Note: the PDK is modified. The flow below ran on IHP SG13G2 with a modified .lib file, in which the cells' delays, pin capacitances and power were randomly rescaled. The results are therefore not those of the original IHP SG13G2. The other PDK files (.lef, .gds, wire RC) are unchanged.

===== config.mk =====
export PLATFORM = ihp-sg13g2
export DESIGN_NAME = mem_stage_dmem_ctrl
export DESIGN_NICKNAME = d
export VERILOG_FILES = /design/src/rtl/mem_stage_dmem_ctrl.sv
export SDC_FILE = /design/constraint.sdc
export NUM_CORES = 1
export LEC_CHECK = 0
export ABC_AREA = 1
export BUFFER_PORTS_ARGS = -buffer_cell sg13g2_buf_2
export CORE_UTILIZATION = 42
export DETAILED_ROUTE_END_ITERATION = 8
export LIB_FILES = /design/modified/sg13g2_stdcell_typ_1p20V_25C.lib
export PLACE_DENSITY = 0.78
export SETUP_SLACK_MARGIN = 0.4
export SYNTH_ARGS = -nofsm -noshare
export SYNTH_HDL_FRONTEND = slang
export SYNTH_SLANG_ARGS = --single-unit

===== constraint.sdc =====
create_clock -name clk -period 1.1 [get_ports clk]
set_clock_uncertainty 0.05 [all_clocks]
set_input_delay 0.055 -clock clk [delete_from_list [all_inputs] [get_ports clk]]
set_output_delay 0.055 -clock clk [all_outputs]
set_load 0.05 [all_outputs]

===== src/rtl/mem_stage_dmem_ctrl.sv =====
// mem_stage_dmem_ctrl: MEM-stage data-memory access controller for the pipelined LC-3b.
// Runs the load/store handshake with data memory, including byte lanes and the
// two-access LDI/STI (pointer read, then data access) sequence.
//
// Ports:
//   clk, reset        - clock, asynchronous active-high reset
//   req_valid, req_op - instruction in MEM and its decoded memory op (held while stall=1)
//   alu_addr          - effective address from EX
//   store_data        - source register value for stores
//   dmem_rdata/resp   - memory read data / access-complete handshake
//   dmem_address/wdata/read/write/byte_enable - memory request
//   mem_data, mem_address - load result and final effective address toward MEM/WB
//   stall             - freeze the pipeline until the access completes
module mem_stage_dmem_ctrl (
    input  logic        clk,
    input  logic        reset,
    input  logic        req_valid,
    input  logic [2:0]  req_op,
    input  logic [15:0] alu_addr,
    input  logic [15:0] store_data,
    input  logic [15:0] dmem_rdata,
    input  logic        dmem_resp,
    output logic [15:0] dmem_address,
    output logic [15:0] dmem_wdata,
    output logic        dmem_read,
    output logic        dmem_write,
    output logic [1:0]  dmem_byte_enable,
    output logic [15:0] mem_data,
    output logic [15:0] mem_address,
    output logic        stall
);

    localparam int unsigned DATA_W = 16;
    localparam int unsigned BYTE_W = 8;

    localparam logic [2:0] OP_LDW = 3'b001;
    localparam logic [2:0] OP_LDB = 3'b010;
    localparam logic [2:0] OP_STW = 3'b011;
    localparam logic [2:0] OP_STB = 3'b100;
    localparam logic [2:0] OP_LDI = 3'b101;
    localparam logic [2:0] OP_STI = 3'b110;

    typedef enum logic [1:0] {
        IDLE = 2'b00,
        IND  = 2'b01,
        ACC  = 2'b10
    } state_e;

    state_e            state_q, state_d;
    logic [DATA_W-1:0] target_q, target_d;

    logic op_mem, op_ind, op_load, op_store, op_byte;

    // Op decode; req_op is stable for the whole access, so it is used directly
    always_comb begin
        op_ind   = (req_op == OP_LDI) || (req_op == OP_STI);
        op_load  = (req_op == OP_LDW) || (req_op == OP_LDB) || (req_op == OP_LDI);
        op_store = (req_op == OP_STW) || (req_op == OP_STB) || (req_op == OP_STI);
        op_byte  = (req_op == OP_LDB) || (req_op == OP_STB);
        op_mem   = req_valid && (op_load || op_store);
    end

    // State and latched target address
    always_ff @(posedge clk or posedge reset) begin
        if (reset) begin
            state_q  <= IDLE;
            target_q <= '0;
        end else begin
            state_q  <= state_d;
            target_q <= target_d;
        end
    end

    // Next state and combinational outputs
    always_comb begin
        state_d          = state_q;
        target_d         = target_q;
        dmem_address     = '0;
        dmem_wdata       = '0;
        dmem_read        = 1'b0;
        dmem_write       = 1'b0;
        dmem_byte_enable = 2'b00;
        mem_data         = '0;
        mem_address      = alu_addr;
        stall            = 1'b0;

        case (state_q)
            IDLE: begin
                if (op_mem) begin
                    stall = 1'b1;
                    if (op_ind) begin
                        state_d = IND;
                    end else begin
                        state_d  = ACC;
                        target_d = alu_addr;
                    end
                end
            end

            // Pointer fetch for LDI/STI: always a word read
            IND: begin
                dmem_read        = 1'b1;
                dmem_address     = {alu_addr[DATA_W-1:1], 1'b0};
                dmem_byte_enable = 2'b11;
                stall            = 1'b1;
                if (dmem_resp) begin
                    target_d = dmem_rdata;
                    state_d  = ACC;
                end
            end

            ACC: begin
                dmem_read   = op_load;
                dmem_write  = op_store;
                stall       = ~dmem_resp;
                mem_address = target_q;
                if (op_byte) begin
                    dmem_address     = target_q;
                    dmem_byte_enable = target_q[0] ? 2'b10 : 2'b01;
                    dmem_wdata       = {store_data[BYTE_W-1:0], store_data[BYTE_W-1:0]};
                end else begin
                    // Misaligned word accesses silently drop bit 0
                    dmem_address     = {target_q[DATA_W-1:1], 1'b0};
                    dmem_byte_enable = 2'b11;
                    dmem_wdata       = store_data;
                end
                if (op_load) begin
                    if (!op_byte) begin
                        mem_data = dmem_rdata;
                    end else if (target_q[0]) begin
                        mem_data = {{BYTE_W{dmem_rdata[DATA_W-1]}}, dmem_rdata[DATA_W-1:BYTE_W]};
                    end else begin
                        mem_data = {{BYTE_W{dmem_rdata[BYTE_W-1]}}, dmem_rdata[BYTE_W-1:0]};
                    end
                end
                if (dmem_resp) begin
                    state_d = IDLE;
                end
            end

            default: begin
                state_d = IDLE;
            end
        endcase

        // Reset forces every output quiet immediately, abandoning any access
        if (reset) begin
            dmem_address     = '0;
            dmem_wdata       = '0;
            dmem_read        = 1'b0;
            dmem_write       = 1'b0;
            dmem_byte_enable = 2'b00;
            mem_data         = '0;
            mem_address      = '0;
            stall            = 1'b0;
        end
    end

endmodule


===== ihp-sg13g2_excerpts/config.mk =====
# Excerpt of ihp-sg13g2/config.mk
# The design's config.mk overrides what is set with ?=.
export DONT_USE_CELLS += \
sg13g2_lgcp_1 \
sg13g2_sighold \
sg13g2_slgcp_1 \
sg13g2_dfrbp_2
export IO_PLACER_V ?= Metal2
export IO_PLACER_H ?= Metal3
export MIN_ROUTING_LAYER    ?= Metal2
export MAX_ROUTING_LAYER    ?= Metal5

===== ihp-sg13g2_excerpts/tech.lef =====
# Excerpt of ihp-sg13g2/lef/sg13g2_tech.lef
LAYER Metal1
  TYPE ROUTING ;
  DIRECTION HORIZONTAL ;
  PITCH 0.42 ;
  WIDTH 0.16 ;
END Metal1
LAYER Metal2
  TYPE ROUTING ;
  DIRECTION VERTICAL ;
  PITCH 0.48 ;
  WIDTH 0.20 ;
END Metal2
LAYER Metal3
  TYPE ROUTING ;
  DIRECTION HORIZONTAL ;
  PITCH 0.42 ;
  WIDTH 0.20 ;
END Metal3
LAYER Metal4
  TYPE ROUTING ;
  DIRECTION VERTICAL ;
  PITCH 0.48 ;
  WIDTH 0.20 ;
END Metal4
LAYER Metal5
  TYPE ROUTING ;
  DIRECTION HORIZONTAL ;
  PITCH 0.42 ;
  WIDTH 0.20 ;
END Metal5
# Excerpt of ihp-sg13g2/lef/sg13g2_stdcell.lef
SITE CoreSite
  CLASS CORE ;
  SIZE 0.48 BY 3.78 ;
END CoreSite

===== ihp-sg13g2_excerpts/setRC.tcl =====
# Excerpt of ihp-sg13g2/setRC.tcl
# Resistance in kohm and capacitance in pF, per um of wire. Final timing uses extracted values instead.
set_layer_rc -layer Metal2 -resistance 2.53519E-03 -capacitance 1.69121E-04
set_layer_rc -layer Metal3 -resistance 1.54329E-03 -capacitance 1.82832E-04
set_layer_rc -layer Metal4 -resistance 6.31424E-04 -capacitance 1.66454E-04
set_layer_rc -layer Metal5 -resistance 6.84051E-04 -capacitance 8.57431E-05
set_wire_rc -signal -resistance 2.07259E-03 -capacitance 1.73072E-04
set_wire_rc -clock -resistance 2.48603E-03 -capacitance 1.44812E-04

===== ihp-sg13g2_excerpts/modified/cells.lib =====
/* Modified .lib (not the original IHP SG13G2 values) */
/* Excerpt of the modified library that the flow read. Cells: for some kinds of gate, the type with
   the most total area after synthesis of the first run. It also covers part of the worst setup path
   after synthesis of the first run. Some of that path's arcs have their delay table, with only the
   index points near the path's slews and loads. The other tables are samples, cut to their first
   index points. Everything else is left out. */
/* /design/modified/sg13g2_stdcell_typ_1p20V_25C.lib (modified) */
library (sg13g2_stdcell_typ_1p20V_25C) {
  delay_model : table_lookup;
  capacitive_load_unit (1,pf);
  leakage_power_unit : "1pW";
  time_unit : "1ns";
  voltage_unit : "1V";
  nom_voltage : 1.2;
  power_lut_template (POWER_7x7ds1) {
    variable_1 : input_transition_time;
    variable_2 : total_output_net_capacitance;
  }
  lu_table_template (TIMING_DELAY_7x7ds1) {
    variable_1 : input_net_transition;
    variable_2 : total_output_net_capacitance;
  }
  power_lut_template (passive_POWER_7x1ds1) {
    variable_1 : input_transition_time;
  }
  cell (sg13g2_a21oi_1) {
    area : 9.072;
    cell_leakage_power : 129.359;
    pin (Y) {
      direction : "output";
      function : "!((A1*A2)+B1)";
      max_capacitance : 0.3;
      timing () {
        related_pin : "A1";
        timing_sense : negative_unate;
        timing_type : combinational;
        cell_rise (TIMING_DELAY_7x7ds1) {
          index_1 ("0.0186, 0.0966");
          index_2 ("0.001, 0.0234, 0.039");
          values ( \
            "0.0666125, 0.253758, 0.381605", \
            "0.10316, 0.29985, 0.428299" \
          );
        }
      }
    }
    pin (A1) {
      direction : "input";
      capacitance : 0.00204947;
    }
    pin (A2) {
      direction : "input";
      capacitance : 0.00207365;
    }
    pin (B1) {
      direction : "input";
      capacitance : 0.00195724;
    }
  }
  cell (sg13g2_and3_1) {
    area : 12.7008;
    cell_leakage_power : 277.191;
    pin (X) {
      direction : "output";
      function : "(A*B*C)";
      max_capacitance : 0.3;
      timing () {
        related_pin : "A";
        timing_sense : positive_unate;
        timing_type : combinational;
        cell_rise (TIMING_DELAY_7x7ds1) {
          index_1 ("0.0186, 0.0966");
          index_2 ("0.001, 0.0234");
          values ( \
            "0.0907994, 0.167163", \
            "0.122917, 0.199796" \
          );
        }
      }
    }
    pin (A) {
      direction : "input";
      capacitance : 0.00261179;
    }
    pin (B) {
      direction : "input";
      capacitance : 0.00258984;
    }
    pin (C) {
      direction : "input";
      capacitance : 0.00259815;
    }
  }
  cell (sg13g2_buf_1) {
    area : 7.2576;
    cell_leakage_power : 242.697;
    pin (X) {
      direction : "output";
      function : "A";
      max_capacitance : 0.3;
      timing () {
        related_pin : "A";
        timing_sense : positive_unate;
        timing_type : combinational;
        cell_fall (TIMING_DELAY_7x7ds1) {
          index_1 ("0.0966, 0.174, 0.3294");
          index_2 ("0.001, 0.0234");
          values ( \
            "0.127367, 0.211783", \
            "0.157077, 0.243561", \
            "0.19776, 0.289938" \
          );
        }
      }
    }
    pin (A) {
      direction : "input";
      capacitance : 0.00205968;
    }
  }
  cell (sg13g2_dfrbpq_1) {
    area : 48.9888;
    cell_leakage_power : 1102.71;
    pin (Q) {
      direction : "output";
      function : "IQ";
      max_capacitance : 0.3;
      timing () {
        related_pin : "CLK";
        timing_sense : non_unate;
        timing_type : rising_edge;
        cell_rise (TIMING_DELAY_7x7ds1) {
          index_1 ("0.0186, 0.0966, 0.174");
          index_2 ("0.001, 0.0234, 0.039");
          values ( \
            "0.165691, 0.234849, 0.280764", \
            "0.205516, 0.275284, 0.321322", \
            "0.232725, 0.302365, 0.348391" \
          );
        }
      }
    }
    pin (CLK) {
      direction : "input";
      capacitance : 0.00218805;
      internal_power () {
        rise_power (passive_POWER_7x1ds1) {
          index_1 ("0.0186, 0.0966, 0.174");
          values ( \
            "0.00695948, 0.00671611, 0.00673275" \
          );
        }
      }
    }
    pin (D) {
      direction : "input";
      capacitance : 0.0011215;
    }
    pin (RESET_B) {
      direction : "input";
      capacitance : 0.00401846;
    }
    ff (IQ,IQN) {
      clear : "RESET_B'";
      clocked_on : "CLK";
      next_state : "D";
    }
  }
  cell (sg13g2_inv_1) {
    area : 5.4432;
    cell_leakage_power : 118.446;
    pin (Y) {
      direction : "output";
      function : "!(A)";
      max_capacitance : 0.3;
      timing () {
        related_pin : "A";
        timing_sense : negative_unate;
        timing_type : combinational;
        cell_rise (TIMING_DELAY_7x7ds1) {
          index_1 ("0.0186, 0.0966");
          index_2 ("0.0648, 0.108");
          values ( \
            "0.199515, 0.318905", \
            "0.243951, 0.363448" \
          );
        }
      }
      internal_power () {
        related_pin : "A";
        rise_power (POWER_7x7ds1) {
          index_1 ("0.0186, 0.0966, 0.174");
          index_2 ("0.001, 0.0234");
          values ( \
            "0.00118433, 0.00152297", \
            "0.00118398, 0.00133446", \
            "0.00132709, 0.00129102" \
          );
        }
      }
    }
    pin (A) {
      direction : "input";
      capacitance : 0.00263805;
    }
  }
  cell (sg13g2_nand2_1) {
    area : 7.2576;
    cell_leakage_power : 119.431;
    pin (Y) {
      direction : "output";
      function : "!(A*B)";
      max_capacitance : 0.3;
      timing () {
        related_pin : "B";
        timing_sense : negative_unate;
        timing_type : combinational;
        cell_fall (TIMING_DELAY_7x7ds1) {
          index_1 ("0.174, 0.3294");
          index_2 ("0.001, 0.0234, 0.039");
          values ( \
            "0.12797, 0.339701, 0.456723", \
            "0.159736, 0.428324, 0.559991" \
          );
        }
      }
    }
    pin (A) {
      direction : "input";
      capacitance : 0.0026262;
    }
    pin (B) {
      direction : "input";
      capacitance : 0.00271009;
    }
  }
  cell (sg13g2_nor2_1) {
    area : 7.2576;
    cell_leakage_power : 102.825;
    pin (Y) {
      direction : "output";
      function : "!(A+B)";
      max_capacitance : 0.3;
      timing () {
        related_pin : "A";
        timing_sense : negative_unate;
        timing_type : combinational;
        cell_rise (TIMING_DELAY_7x7ds1) {
          index_1 ("0.0186, 0.0966");
          index_2 ("0.001, 0.0234");
          values ( \
            "0.0478206, 0.197125", \
            "0.0747961, 0.232606" \
          );
        }
      }
    }
    pin (A) {
      direction : "input";
      capacitance : 0.00288865;
    }
    pin (B) {
      direction : "input";
      capacitance : 0.00277311;
    }
  }
  cell (sg13g2_o21ai_1) {
    area : 9.072;
    cell_leakage_power : 170.964;
    pin (Y) {
      direction : "output";
      function : "!((A1+A2)*B1)";
      max_capacitance : 0.3;
      timing () {
        related_pin : "A2";
        timing_sense : negative_unate;
        timing_type : combinational;
        cell_rise (TIMING_DELAY_7x7ds1) {
          index_1 ("0.0186, 0.0966, 0.174, 0.3294");
          index_2 ("0.039, 0.0648, 0.108");
          values ( \
            "0.339923, 0.526163, 0.837117", \
            "0.377702, 0.564066, 0.875736", \
            "0.414705, 0.60111, 0.912772", \
            "0.489329, 0.678315, 0.989801" \
          );
        }
      }
      internal_power () {
        related_pin : "B1";
        rise_power (POWER_7x7ds1) {
          index_1 ("0.0186, 0.0966");
          index_2 ("0.001, 0.0234");
          values ( \
            "0.00139817, 0.00182217", \
            "0.00127155, 0.00162731" \
          );
        }
      }
    }
    pin (A1) {
      direction : "input";
      capacitance : 0.0023938;
    }
    pin (A2) {
      direction : "input";
      capacitance : 0.00237183;
    }
    pin (B1) {
      direction : "input";
      capacitance : 0.00227884;
    }
  }
}

The following results are with the modified .lib, not the original.
Cells and area after synthesis of the first run, for the excerpt's cell types
- instances and area (library cell ; count ; area (um^2)):
    dfrbpq_1 ; 18 ; 881.8
    o21ai_1 ; 68 ; 616.9
    inv_1 ; 60 ; 326.6
    nand2_1 ; 41 ; 297.6
    a21oi_1 ; 25 ; 226.8
    nor2_1 ; 29 ; 210.5
    buf_1 ; 8 ; 58.1
    and3_1 ; 1 ; 12.7
    types not in the excerpt (11) ; 68 ; 743.9
    total ; 318 ; 3374.7

Worst setup path after synthesis of the first run, arc by arc
OpenSTA, ideal clock, no wires.
- kind: input -> output
- input arrival: 0.0550 ns
- arcs (library cell ; arc ; edges ; slew at the input (ns) ; fanout ; load (pF) ; arc delay (ns)):
    inv_1 ; A->Y ; fall->rise ; 0.0000 ; 19 ; 0.0753 ; 0.2179
    nand2_1 ; B->Y ; rise->fall ; 0.3090 ; 7 ; 0.0155 ; 0.3242
    buf_1 ; A->X ; fall->fall ; 0.2305 ; 10 ; 0.0224 ; 0.2564
    o21ai_1 ; A2->Y ; fall->rise ; 0.1190 ; 1 ; 0.0500 ; 0.4679
- arrival: 1.3214 ns
- required time: 0.9950 ns
- slack: -0.3264 ns

The following results are with the modified .lib, not the original.
==> summary.txt, run 1 <==
Outcome
  • Outcome: finished with violations
  • Failing checks: hold timing, setup timing

Worst setup path
  • CP cell instances: inv_2 -> nor2_2 -> inv_2 -> nor2_2 -> buf_2 -> buf_8 -> buf_16 -> nand2_2 -> o21ai_1 -> buf_8
  • Crit path max-delay family: buffers and inverters
  • Crit path required time: 1000 ps
  • Worst path slowest cell: dfrbpq_2
  • Worst reg2reg path startpoint: state_q[1]$_DFFE_PP0P_
  • Worst path bufs/invs: 6
  • Worst Setup Start Kind: register
  • Worst Setup EP: mem_address[9]
  • Reg2reg end: target_q[7]$_DFFE_PP0P_
  • Critical Path End Type: primary output
  • Critical Path Max Stage Delay: approximately 220 ps
  • Reg2reg path depth: 10
  • CP Max Fanout: 8
  • Crit path from: state_q[1]$_DFFE_PP0P_
  • R2R Setup Slk: -540 ps
  • CP Class: reg2out
  • WP depth: 10
  • Crit path DAT: 1580 ps

CTS
  • CTS root buf: buf_4
  • Maximum buffer depth of the clock tree: 2
  • CTS tree: done
  • H-tree Lvls: 2
  • Clk slew on worst S/H paths: 70 ps
  • Clk sinks: 18
  • Worst skew pair latency: 320 ps
  • CTS buffer count: 5

Detailed routing
  • Remaining antenna violation count: 0
  • Top sig layer: Metal4
  • Drt pass-1 iters: 4
  • DRC viols: 0
  • Avg WL per Cell: about 32 um
  • Metal2 WL: 8756 um
  • Total length of routed wires: 16,480 um
  • DR vias/cell: 6.334
  • Metal3 WL post-DR: 5531 um
  • Initial drt markers: 307
  • Routed vias: between 3,000 and 4,000
  • Wire length on Metal4: 2188 um

Placement
  • DP Wirelength: 9266 um
  • RD Place Congestion: 0.5414
  • IO Port Bufs: 123

STA
  • Final WS setup: -588.6 ps
  • Slew @ Worst Pin: 235.2 ps
  • Fmax: 0.5922 GHz
  • Period utilisation layout: 153.5%
  • Final Max Tran Viols: 0
  • Final number of hold-violating endpoints: 1
  • TNS Setup: -42,180 ps
  • Max-fanout violation count: 0
  • RSZ-0062 raised after global routing: yes
  • # setup viols final: 87
  • Hold WS: -43.03 ps
  • Tmin final: 1689 ps
  • Slew HR: 90.62%

Synth
  • Largest family of logic cells by synthesized area: simple AND/OR/NAND/NOR gates
  • Seq cells post-synth: 18
  • Area leader, netlist: dfrbpq_1
  • Synth unique cells: 19
  • Mapped Area: 3375 um2
  • Syn_area_per_cell: 10.61 um2
  • Post-synthesis simple-gate area fraction: 33.44%
  • Sequential-to-total area share from yosys stat: about a quarter
  • Ys Warns: 1
  • Post-synthesis mux area share: 0%
  • Yosys top cell area share: 26.13%
  • Compound-gate portion of the synthesized area: roughly 25%
  • Synth area leaders: dfrbpq_1 26%, o21ai_1 18%, inv_1 9.7%, nand2_1 8.8%, a21oi_1 6.7%
  • Post-synthesis xor/xnor area fraction: 0%
  • Syn Nets: approximately 370
  • Cells after synthesis: 318

Floorplanning
  • Die W: 124.6 um
  • Site row count: 23
  • Die H: roughly 120 um
  • Tapcell count: 0
  • Starting Density: 43.48%
  • Ports: roughly 120
  • Total die area: 15,540 um2
  • Core Region: 7762 um2

Power and ir drop
  • Lkg Pwr: ~310 nW
  • Total Power: roughly 0.0059 W
  • Peak supply drop: 9.576 mV
  • PwrDens: just over 800 nW/um2

Global routing
  • Vias in the first global route: roughly 3,000
  • Largest net degree at the start of global routing: 9
  • Initial antenna violation count: 0
  • Grt ovf: 0
  • First-pass GRT wire length: 23,050 um
  • Tot GR Track Use: 13.60%

Flow run
  • Max-cap viol count: 0

Layout
  • Commonest non-fill, non-tap cells in the layout: 90 x buf_8, 68 x o21ai_1, 67 x buf_2
  • Area grow syn2layout: 109.0%
  • Fraction of layout cells with a size suffix above 1: about 60%
  • Commonest non-fill, non-tap cell in the layout: buf_8
  • Layout Nets: between 500 and 600
  • Number of antenna diodes: 0

Worst hold path
  • Hold WC Path Type: in2reg
-- metal layers --
layer / vias up / GRT usage, %
Metal5: - / 0
Metal4: 0 / 2.761
Metal1: 1409 / -
Metal3: 299 / 15.93
Metal2: 1554 / 39.26
-- cell families after synthesis --
group | after synthesis
compound gates | 94
buf+inv | 78
flops | 18
simple gates | 128
-- how the worst min path moves through the flow --
| stage | from | to | depth (start not counted) |
|---|---|---|---|
| 4_1_cts | dmem_resp | state_q[1]$_DFFE_PP0P_ | 4 |
| 6_report | dmem_resp | state_q[1]$_DFFE_PP0P_ | 4 |
| 3_5_place_dp | dmem_resp | state_q[1]$_DFFE_PP0P_ | 4 |
| 2_1_floorplan | dmem_resp | state_q[1]$_DFFE_PP0P_ | 3 |
| 3_3_place_gp | dmem_resp | state_q[1]$_DFFE_PP0P_ | 4 |
| 5_1_grt | dmem_resp | state_q[1]$_DFFE_PP0P_ | 4 |
-- cells in the mapped netlist --
cell type  number
buf_2           3
nor3_1         18
a22oi_1         1
buf_1           8
nor2b_1         8
nand2_1        41
o21ai_1        68
nor3_2          2
inv_4           2
inv_1          60
dfrbpq_1       18
a21oi_1        25
and3_1          1
buf_4           1
inv_2           2
nor2_1         29
buf_8           2
nor2_2         16
nor2b_2        13
-- area by class of cell --
type                            count  area (um2)
Multi-Input combinational cell    222        2371
Timing Repair Buffer              203        3295
Inverter                           64       404.6
Sequential cell                    18       885.4
Clock buffer                        8       97.98
Fill cell                         181       707.6
-- power breakdown --
group / internal, W / switching [W]
sequential: 0.000814 / 0.000122
combinational: 0.00205 / 0.00250
clock: 0.000194 / 0.000178
-- worst min-delay path: stages --
cell	delay (ps)
buf_2	100
nor2_1	50
inv_1	30
o21ai_1	50
-- metrics by stage --
stage	cells	instance area, um2	setup slack [ps]	hold WS (ps)	util, %
6_report	515	7054	-588.6	-43.03	90.88
5_1_grt	515	7054	-696.2	-46.02	90.88
4_1_cts	508	6817	-527.7	-42.64	87.82
3_5_place_dp	489	5256	-248.0	282.9	67.72
3_3_place_gp	489	5256	-200.2	283.8	67.72
2_1_floorplan	318	3747	-67.78	128.2	-
-- registers in the layout (all words and copies together), names as in the netlist --
register  flops
state_q       2
target_q     16
-- what timing repair did --
item	CTS	global route
setup buffers	11	7
setup endpoints to repair	87	96
hold endpoints to repair	1	1
gates resized for setup	196	22
pin swaps	30	11
Power figures use the tool's default switching activity.
==> inputs of run 2 (changes only) <==
--- a/config.mk
+++ b/config.mk
@@ -10,7 +10,7 @@
 export CORE_UTILIZATION = 42
 export DETAILED_ROUTE_END_ITERATION = 8
 export LIB_FILES = /design/modified/sg13g2_stdcell_typ_1p20V_25C.lib
-export PLACE_DENSITY = 0.78
+export PLACE_DENSITY = 0.83
 export SETUP_SLACK_MARGIN = 0.4
 export SYNTH_ARGS = -nofsm -noshare
 export SYNTH_HDL_FRONTEND = slang
The following results are with the modified .lib, not the original.
==> run 2 against run 1 <==
The flow still finishes with violations (hold timing, setup timing). Via count grew 1.1%. Core utilization shrank 2.4 points. Die area is the same. Non-clock buffer count shrank 1. Hold slack gained 11 ps. Clock power shrank 3%.
==> summary.txt, run 2 (same netlist as run 1, synthesis figures left out) <==
Layout
  • Commonest non-fill, non-tap cell in the layout: buf_8
  • Largest registers: target_q: 16 flops, state_q: 2 flops
  • Area grow syn2layout: 103.4%
  • Max reg flops: 16 (unchanged)
  • Commonest non-fill, non-tap cells in the layout: 90 x buf_8, 69 x buf_2, 68 x o21ai_1
  • Layout Nets: 568 (-0.18%)
  • Fraction of layout cells with a size suffix above 1: 55.25% (-3.2 points)
  • Area of the multi-input gates: 2292 um2 (-3.4%)
  • Final cell area excluding filler cells: 6866 um2 (-2.7%)
  • Reg area: 885.4 um2 (unchanged)
  • Filler cell count: 202 (+12%)
  • Top reg by flops: target_q
  • Number of antenna diodes: 0 (unchanged)

Detailed routing
  • Remaining antenna violation count: 0 (unchanged)
  • Routed vias: 3,299 (+1.1%)
  • DRC viols: 0 (unchanged)
  • Avg WL per Cell: 32.22 um (+0.71%)
  • Initial drt markers: 393 (+28%)
  • DR vias/cell: 6.418 (+1.3%)
  • Drt pass-1 iters: 5 (+1)
  • Total length of routed wires: 16,560 um (+0.52%)

STA
  • Slew @ Worst Pin: 230.7 ps (-4.470 ps)
  • Final number of hold-violating endpoints: 1 (unchanged)
  • Tmin final: 1802 ps (+113.3 ps)
  • Hold WS: -32.40 ps (+10.63 ps)
  • Slew HR: 90.80% (+0.18 points)
  • RSZ-0062 raised after global routing: yes
  • Final Max Tran Viols: 0 (unchanged)
  • # setup viols final: 87 (unchanged)
  • Fmax: 0.5550 GHz (-6.3%)
  • TNS Setup: -45,790 ps (-3613 ps)
  • Final WS setup: -701.9 ps (-113.3 ps)
  • Period utilisation layout: 163.8% (+10 points)
  • Max-fanout violation count: 0 (unchanged)

Placement
  • RD Place Congestion: 0.5044 (-6.8%)
  • IO Port Bufs: 123 (unchanged)
  • DP Wirelength: 9363 um (+1.0%)
  • Dpl cell area: 5151 um2 (-2.0%)

Worst setup path
  • R2R Setup Slk: -490 ps (+50 ps)
  • Worst Setup EP: mem_data[6]
  • Critical Path Max Stage Delay: 220 ps (about the same)
  • Crit path from: state_q[1]$_DFFE_PP0P_
  • Reg2reg path depth: 10 (unchanged)
  • Worst Setup Start Kind: register
  • Critical Path End Type: primary output
  • CP cell instances: inv_2 -> nor2_2 -> inv_2 -> nor2_2 -> inv_2 -> nor2_2 -> buf_1 -> o21ai_1 -> a21oi_2 -> buf_8
  • Crit path DAT: 1700 ps (+120 ps)
  • CP Class: reg2out
  • Crit path required time: 1000 ps (about the same)
  • Worst path slowest cell: dfrbpq_2
  • CP Max Fanout: 5 (-3)
  • Reg2reg end: target_q[12]$_DFFE_PP0P_
  • Worst reg2reg path startpoint: state_q[1]$_DFFE_PP0P_

CTS
  • Maximum buffer depth of the clock tree: 2 (unchanged)
  • Worst skew pair latency: 300 ps (-20 ps)
  • CTS tree: done
  • CTS root buf: buf_4
  • CTS buffer count: 5 (unchanged)
  • H-tree Lvls: 2 (unchanged)
  • Clk slew on worst S/H paths: 60 ps (about the same)
  • Clk sinks: 18 (unchanged)

Worst hold path
  • Hold WC Path Type: in2reg

Global routing
  • Initial antenna violation count: 0 (unchanged)
  • Tot GR Track Use: 12.98% (-0.62 points)
  • Grt ovf: 0 (unchanged)
  • Largest net degree at the start of global routing: 9 (unchanged)
  • First-pass GRT wire length: 21,820 um (-5.3%)
  • Vias in the first global route: 2,903 (-4.7%)

Floorplanning
  • Core Region: 7762 um2 (unchanged)
  • Starting Density: 43.48% (unchanged)
  • Ports: 124 (unchanged)
  • Site row count: 23 (unchanged)
  • Die H: 124.6 um (unchanged)
  • Tapcell count: 0 (unchanged)
  • Die W: 124.6 um (unchanged)
  • Total die area: 15,540 um2 (unchanged)

Power and ir drop
  • Lkg Pwr: 316.5 nW (+1.5%)
  • Total Power: 0.005804 W (-0.91%)
  • Peak supply drop: 13.65 mV (+43%)
  • PwrDens: 845.3 nW/um2 (+1.8%)

Flow run
  • Max-cap viol count: 0 (unchanged)

Outcome
  • Failing checks: hold timing, setup timing
  • Outcome: finished with violations
run 2: cell types whose count changed in the layout (fill, tap and decap cells not counted), sizes merged:
cell  before  now
buf      211  210
run 2: final cells by class:
type                       count  share of cell area (%)
timing repair buffer         202                   46.30
sequential                    18                   12.90
clock buffer                   8                   1.427
inverter                      64                   5.999
multi-input combinational    222                   33.38
run 2: power breakdown:
part           switching [W]  internal, W
Clock               0.000169     0.000194
Sequential          0.000136     0.000814
Combinational        0.00247      0.00202
run 2: critical path: cells and delay by family, from the launching register on:
family	cells	cell delay, ps
buf+inv	5	560
simple gates	3	380
flops	1	220
compound gates	2	230
run 2: metrics by stage:
| stage | std cells | utilization, % | worst slack, ps |
|---|---|---|---|
| floorplan | 318 | - | -67.78 |
| global placement | 486 | 66.36 | -227.5 |
| detailed placement | 486 | 66.36 | -259.0 |
| CTS | 507 | 85.41 | -518.6 |
| global route | 514 | 88.45 | -765.8 |
| finish | 514 | 88.45 | -701.9 |
run 2: worst min-delay path by stage:
stage / from / endpoint / slack [ps] / cells after the start
final: dmem_resp / state_q[1]$_DFFE_PP0P_ / -30 / 4
after global routing: dmem_resp / state_q[1]$_DFFE_PP0P_ / -40 / 4
after CTS: dmem_resp / state_q[1]$_DFFE_PP0P_ / -50 / 4
after detailed placement: dmem_resp / state_q[1]$_DFFE_PP0P_ / 270 / 4
after global placement: dmem_resp / state_q[1]$_DFFE_PP0P_ / 250 / 4
after floorplan: dmem_resp / state_q[1]$_DFFE_PP0P_ / 130 / 3
run 2: repair_timing:
action,CTS,global route
pin swaps,22,6
endpoints found under the hold margin,1,1
resized for setup,182,28
setup endpoints to repair,87,103
setup buffers,13,7
run 2: metal layers:
metal   wire (um)  GRT usage, %  share of wire, %
Metal5          0             0                 0
Metal4       2363         1.319                14
Metal3       5571         15.63                34
Metal2       8627         38.22                52
==> inputs of run 3 (changes only) <==
--- a/config.mk
+++ b/config.mk
@@ -10,8 +10,8 @@
 export CORE_UTILIZATION = 42
 export DETAILED_ROUTE_END_ITERATION = 8
 export LIB_FILES = /design/modified/sg13g2_stdcell_typ_1p20V_25C.lib
-export PLACE_DENSITY = 0.83
-export SETUP_SLACK_MARGIN = 0.4
+export PLACE_DENSITY = 0.85
+export SETUP_SLACK_MARGIN = 0.05
 export SYNTH_ARGS = -nofsm -noshare
 export SYNTH_HDL_FRONTEND = slang
 export SYNTH_SLANG_ARGS = --single-unit
The following results are with the modified .lib, not the original.
==> run 3 against run 2 <==
The flow finishes with violations (setup timing). Highest routed layer is now Metal5. Sequential share of layout area increased by 0.17 points. Clock-buffer cell count stayed put. Total power down 2.2%. Global-route usage shrank 0.55 points. Non-clock buffer count up 2. Final cell count grew 0.39%. Register-to-register slack improved by 50 ps. Die area unchanged. Core utilization decreased by 1.1 points. Via count fell by 2.0%.
==> summary.txt, run 3 (same netlist as run 1, synthesis figures left out) <==
Global routing
  • Tot GR Track Use: 12.44% (-0.55 points)
  • Initial antenna violation count: 0 (unchanged)
  • Vias in the first global route: 2,796 (-3.7%)
  • Grt ovf: 0 (unchanged)
  • First-pass GRT wire length: 21,180 um (-2.9%)
  • Largest net degree at the start of global routing: 9 (unchanged)

Worst setup path
  • WP depth: 10 (unchanged)
  • Critical Path End Type: primary output
  • Most used cell, CP: nor2_2
  • Crit path DAT: 1620 ps (-80 ps)
  • CP Max Fanout: 8 (+3)
  • Worst Setup Start Kind: register
  • Crit path required time: 1000 ps (about the same)
  • Crit path max-delay family: buffers and inverters
  • Worst Setup EP: mem_data[4]
  • CP Class: reg2out
  • Worst reg2reg path startpoint: state_q[0]$_DFFE_PP0P_
  • Crit path from: state_q[1]$_DFFE_PP0P_
  • Reg2reg path depth: 9 (-1)
  • CP cell instances: inv_4 -> nor2_2 -> inv_2 -> nor2_2 -> inv_2 -> nor2_2 -> buf_1 -> o21ai_1 -> a21oi_2 -> buf_8
  • Reg2reg end: target_q[12]$_DFFE_PP0P_
  • Worst path bufs/invs: 5 (unchanged)
  • Critical Path Max Stage Delay: 230 ps (about the same)
  • Worst path slowest cell: dfrbpq_2
  • R2R Setup Slk: -440 ps (+50 ps)

Detailed routing
  • Avg WL per Cell: 31.76 um (-1.4%)
  • Initial drt markers: 424 (+7.9%)
  • Routed vias: 3,233 (-2.0%)
  • Drt pass-1 iters: 5 (unchanged)
  • Metal3 WL post-DR: 5482 um (-1.6%)
  • Remaining antenna violation count: 0 (unchanged)
  • DR vias/cell: 6.266 (-2.4%)
  • Top sig layer: Metal5
  • Total length of routed wires: 16,390 um (-1.1%)
  • Metal2 WL: 8461 um (-1.9%)
  • Wire length on Metal4: 2414 um (+2.2%)
  • DRC viols: 0 (unchanged)

Power and ir drop
  • PwrDens: 837.8 nW/um2 (-0.88%)
  • Lkg Pwr: 318.2 nW (+0.55%)
  • Peak supply drop: 9.788 mV (-28%)

STA
  • Period utilisation layout: 157.1% (-6.7 points)
  • Final WS setup: -628.3 ps (+73.51 ps)
  • RSZ-0062 raised after global routing: yes
  • # setup viols final: 87 (unchanged)
  • Slew HR: 86.33% (-4.5 points)
  • Max-fanout violation count: 0 (unchanged)
  • Slew @ Worst Pin: 342.8 ps (+112.1 ps)
  • Tmin final: 1728 ps (-73.51 ps)
  • Final Max Tran Viols: 0 (unchanged)
  • Final number of hold-violating endpoints: 0 (-1)
  • Fmax: 0.5786 GHz (+4.3%)

Flow run
  • Max-cap viol count: 0 (unchanged)

Placement
  • IO Port Bufs: 123 (unchanged)
  • DP Wirelength: 9466 um (+1.1%)
  • Dpl cell area: 5206 um2 (+1.1%)
  • Cells after DPL: 493 (+1.4%)
  • RD Place Congestion: 0.5295 (+5.0%)

Layout
  • Final cell area excluding filler cells: 6777 um2 (-1.3%)
  • Fraction of layout cells with a size suffix above 1: 51.36% (-3.9 points)
  • Non-Filler Instances: 516 (+0.39%)
  • Area of the multi-input gates: 2232 um2 (-2.6%)
  • Max reg flops: 16 (unchanged)
  • Reg area: 885.4 um2 (unchanged)
  • Largest registers: target_q: 16 flops, state_q: 2 flops
  • Layout Nets: 570 (+0.35%)
  • Area grow syn2layout: 100.8%
  • Top reg by flops: target_q
  • Commonest non-fill, non-tap cells in the layout: 90 x buf_8, 68 x o21ai_1, 67 x buf_2
  • Filler cell count: 212 (+5.0%)
  • Number of antenna diodes: 0 (unchanged)
  • Commonest non-fill, non-tap cell in the layout: buf_8

CTS
  • H-tree Lvls: 2 (unchanged)
  • CTS root buf: buf_4
  • Clk sinks: 18 (unchanged)
  • Clk slew on worst S/H paths: 60 ps (about the same)
  • Maximum buffer depth of the clock tree: 2 (unchanged)
  • Worst skew pair latency: 290 ps (about the same)
  • CTS tree: done
  • CTS buffer count: 5 (unchanged)

Floorplanning
  • Tapcell count: 0 (unchanged)
  • Die H: 124.6 um (unchanged)
  • Die W: 124.6 um (unchanged)
  • Total die area: 15,540 um2 (unchanged)
  • Ports: 124 (unchanged)
  • Core Region: 7762 um2 (unchanged)
  • Site row count: 23 (unchanged)
  • Starting Density: 43.48% (unchanged)

Worst hold path
  • Hold WC Path Type: in2reg

Outcome
  • Failing checks: setup timing
  • Outcome: finished with violations
run 3: changes by cell type in the layout (fill, tap and decap cells not counted), moves of 4 or more:
cell | previous run | this run
nand2_1 | 21 | 28
nand2_2 | 20 | 13
buf_1 | 42 | 47
nor2b_1 | 4 | 8
nor2b_2 | 17 | 13
run 3: worst min path at each step:
stage / startpoint / end / slack [ps] / cells after the start
6_report: dmem_resp / state_q[0]$_DFFE_PP0P_ / 30 / 4
5_1_grt: dmem_resp / state_q[0]$_DFFE_PP0P_ / 60 / 4
4_1_cts: dmem_resp / state_q[0]$_DFFE_PP0P_ / 20 / 4
3_5_place_dp: dmem_resp / state_q[1]$_DFFE_PP0P_ / 260 / 4
3_3_place_gp: dmem_resp / state_q[1]$_DFFE_PP0P_ / 260 / 4
2_1_floorplan: dmem_resp / state_q[1]$_DFFE_PP0P_ / 130 / 3
run 3: routing by layer:
layer | track usage (%) | vias to the layer above
Metal4 | 2.485 | 8
Metal2 | 36.20 | 1499
Metal3 | 14.37 | 308
Metal5 | 0 | -
Metal1 | - | 1418
run 3: power breakdown:
group          switching, W  internal [W]  total, W
Clock              0.000170      0.000194  0.000364
Sequential         0.000127      0.000814  0.000941
Combinational       0.00242       0.00195   0.00437
Total               0.00272       0.00296   0.00568
run 3: what timing repair did:
action | CTS | global route
resized for setup | 140 | 55
setup buffers | 7 | 10
endpoints found under the hold margin | 1 | 0
pin swaps | 9 | 7
setup endpoints to repair | 87 | 87
hold buffers | 1 | 0
run 3: final cells by class:
type / count / share of cell area (%)
Clock buffer: 8 / 1.446
Inverter: 64 / 6.024
Multi-Input combinational cell: 222 / 32.93
Sequential cell: 18 / 13.07
Timing Repair Buffer: 204 / 46.53
run 3: worst register-to-register path, stage by stage, from the launching register on:
cell	delay [ps]
dfrbpq_2	220
buf_2	130
buf_1	130
nor2_2	60
and3_1	100
nor2_2	120
nor2b_2	260
buf_8	220
nor2b_1	50
nor2_1	70
run 3: per-stage QoR:
step           utilization (%)  setup WS [ps]  total power [W]  TNS, ps  hold WS (ps)
5_1_grt                  87.31         -720.3         0.005920   -50850         61.34
3_3_place_gp             67.06         -249.6         0.003819   -13090         261.1
4_1_cts                  81.53         -492.9         0.005052   -34410         24.99
6_report                 87.31         -628.3         0.005678   -44280         31.93
3_5_place_dp             67.06         -291.5         0.003893   -16990         263.8
2_1_floorplan                -         -68.20         0.002990    -1784         128.2
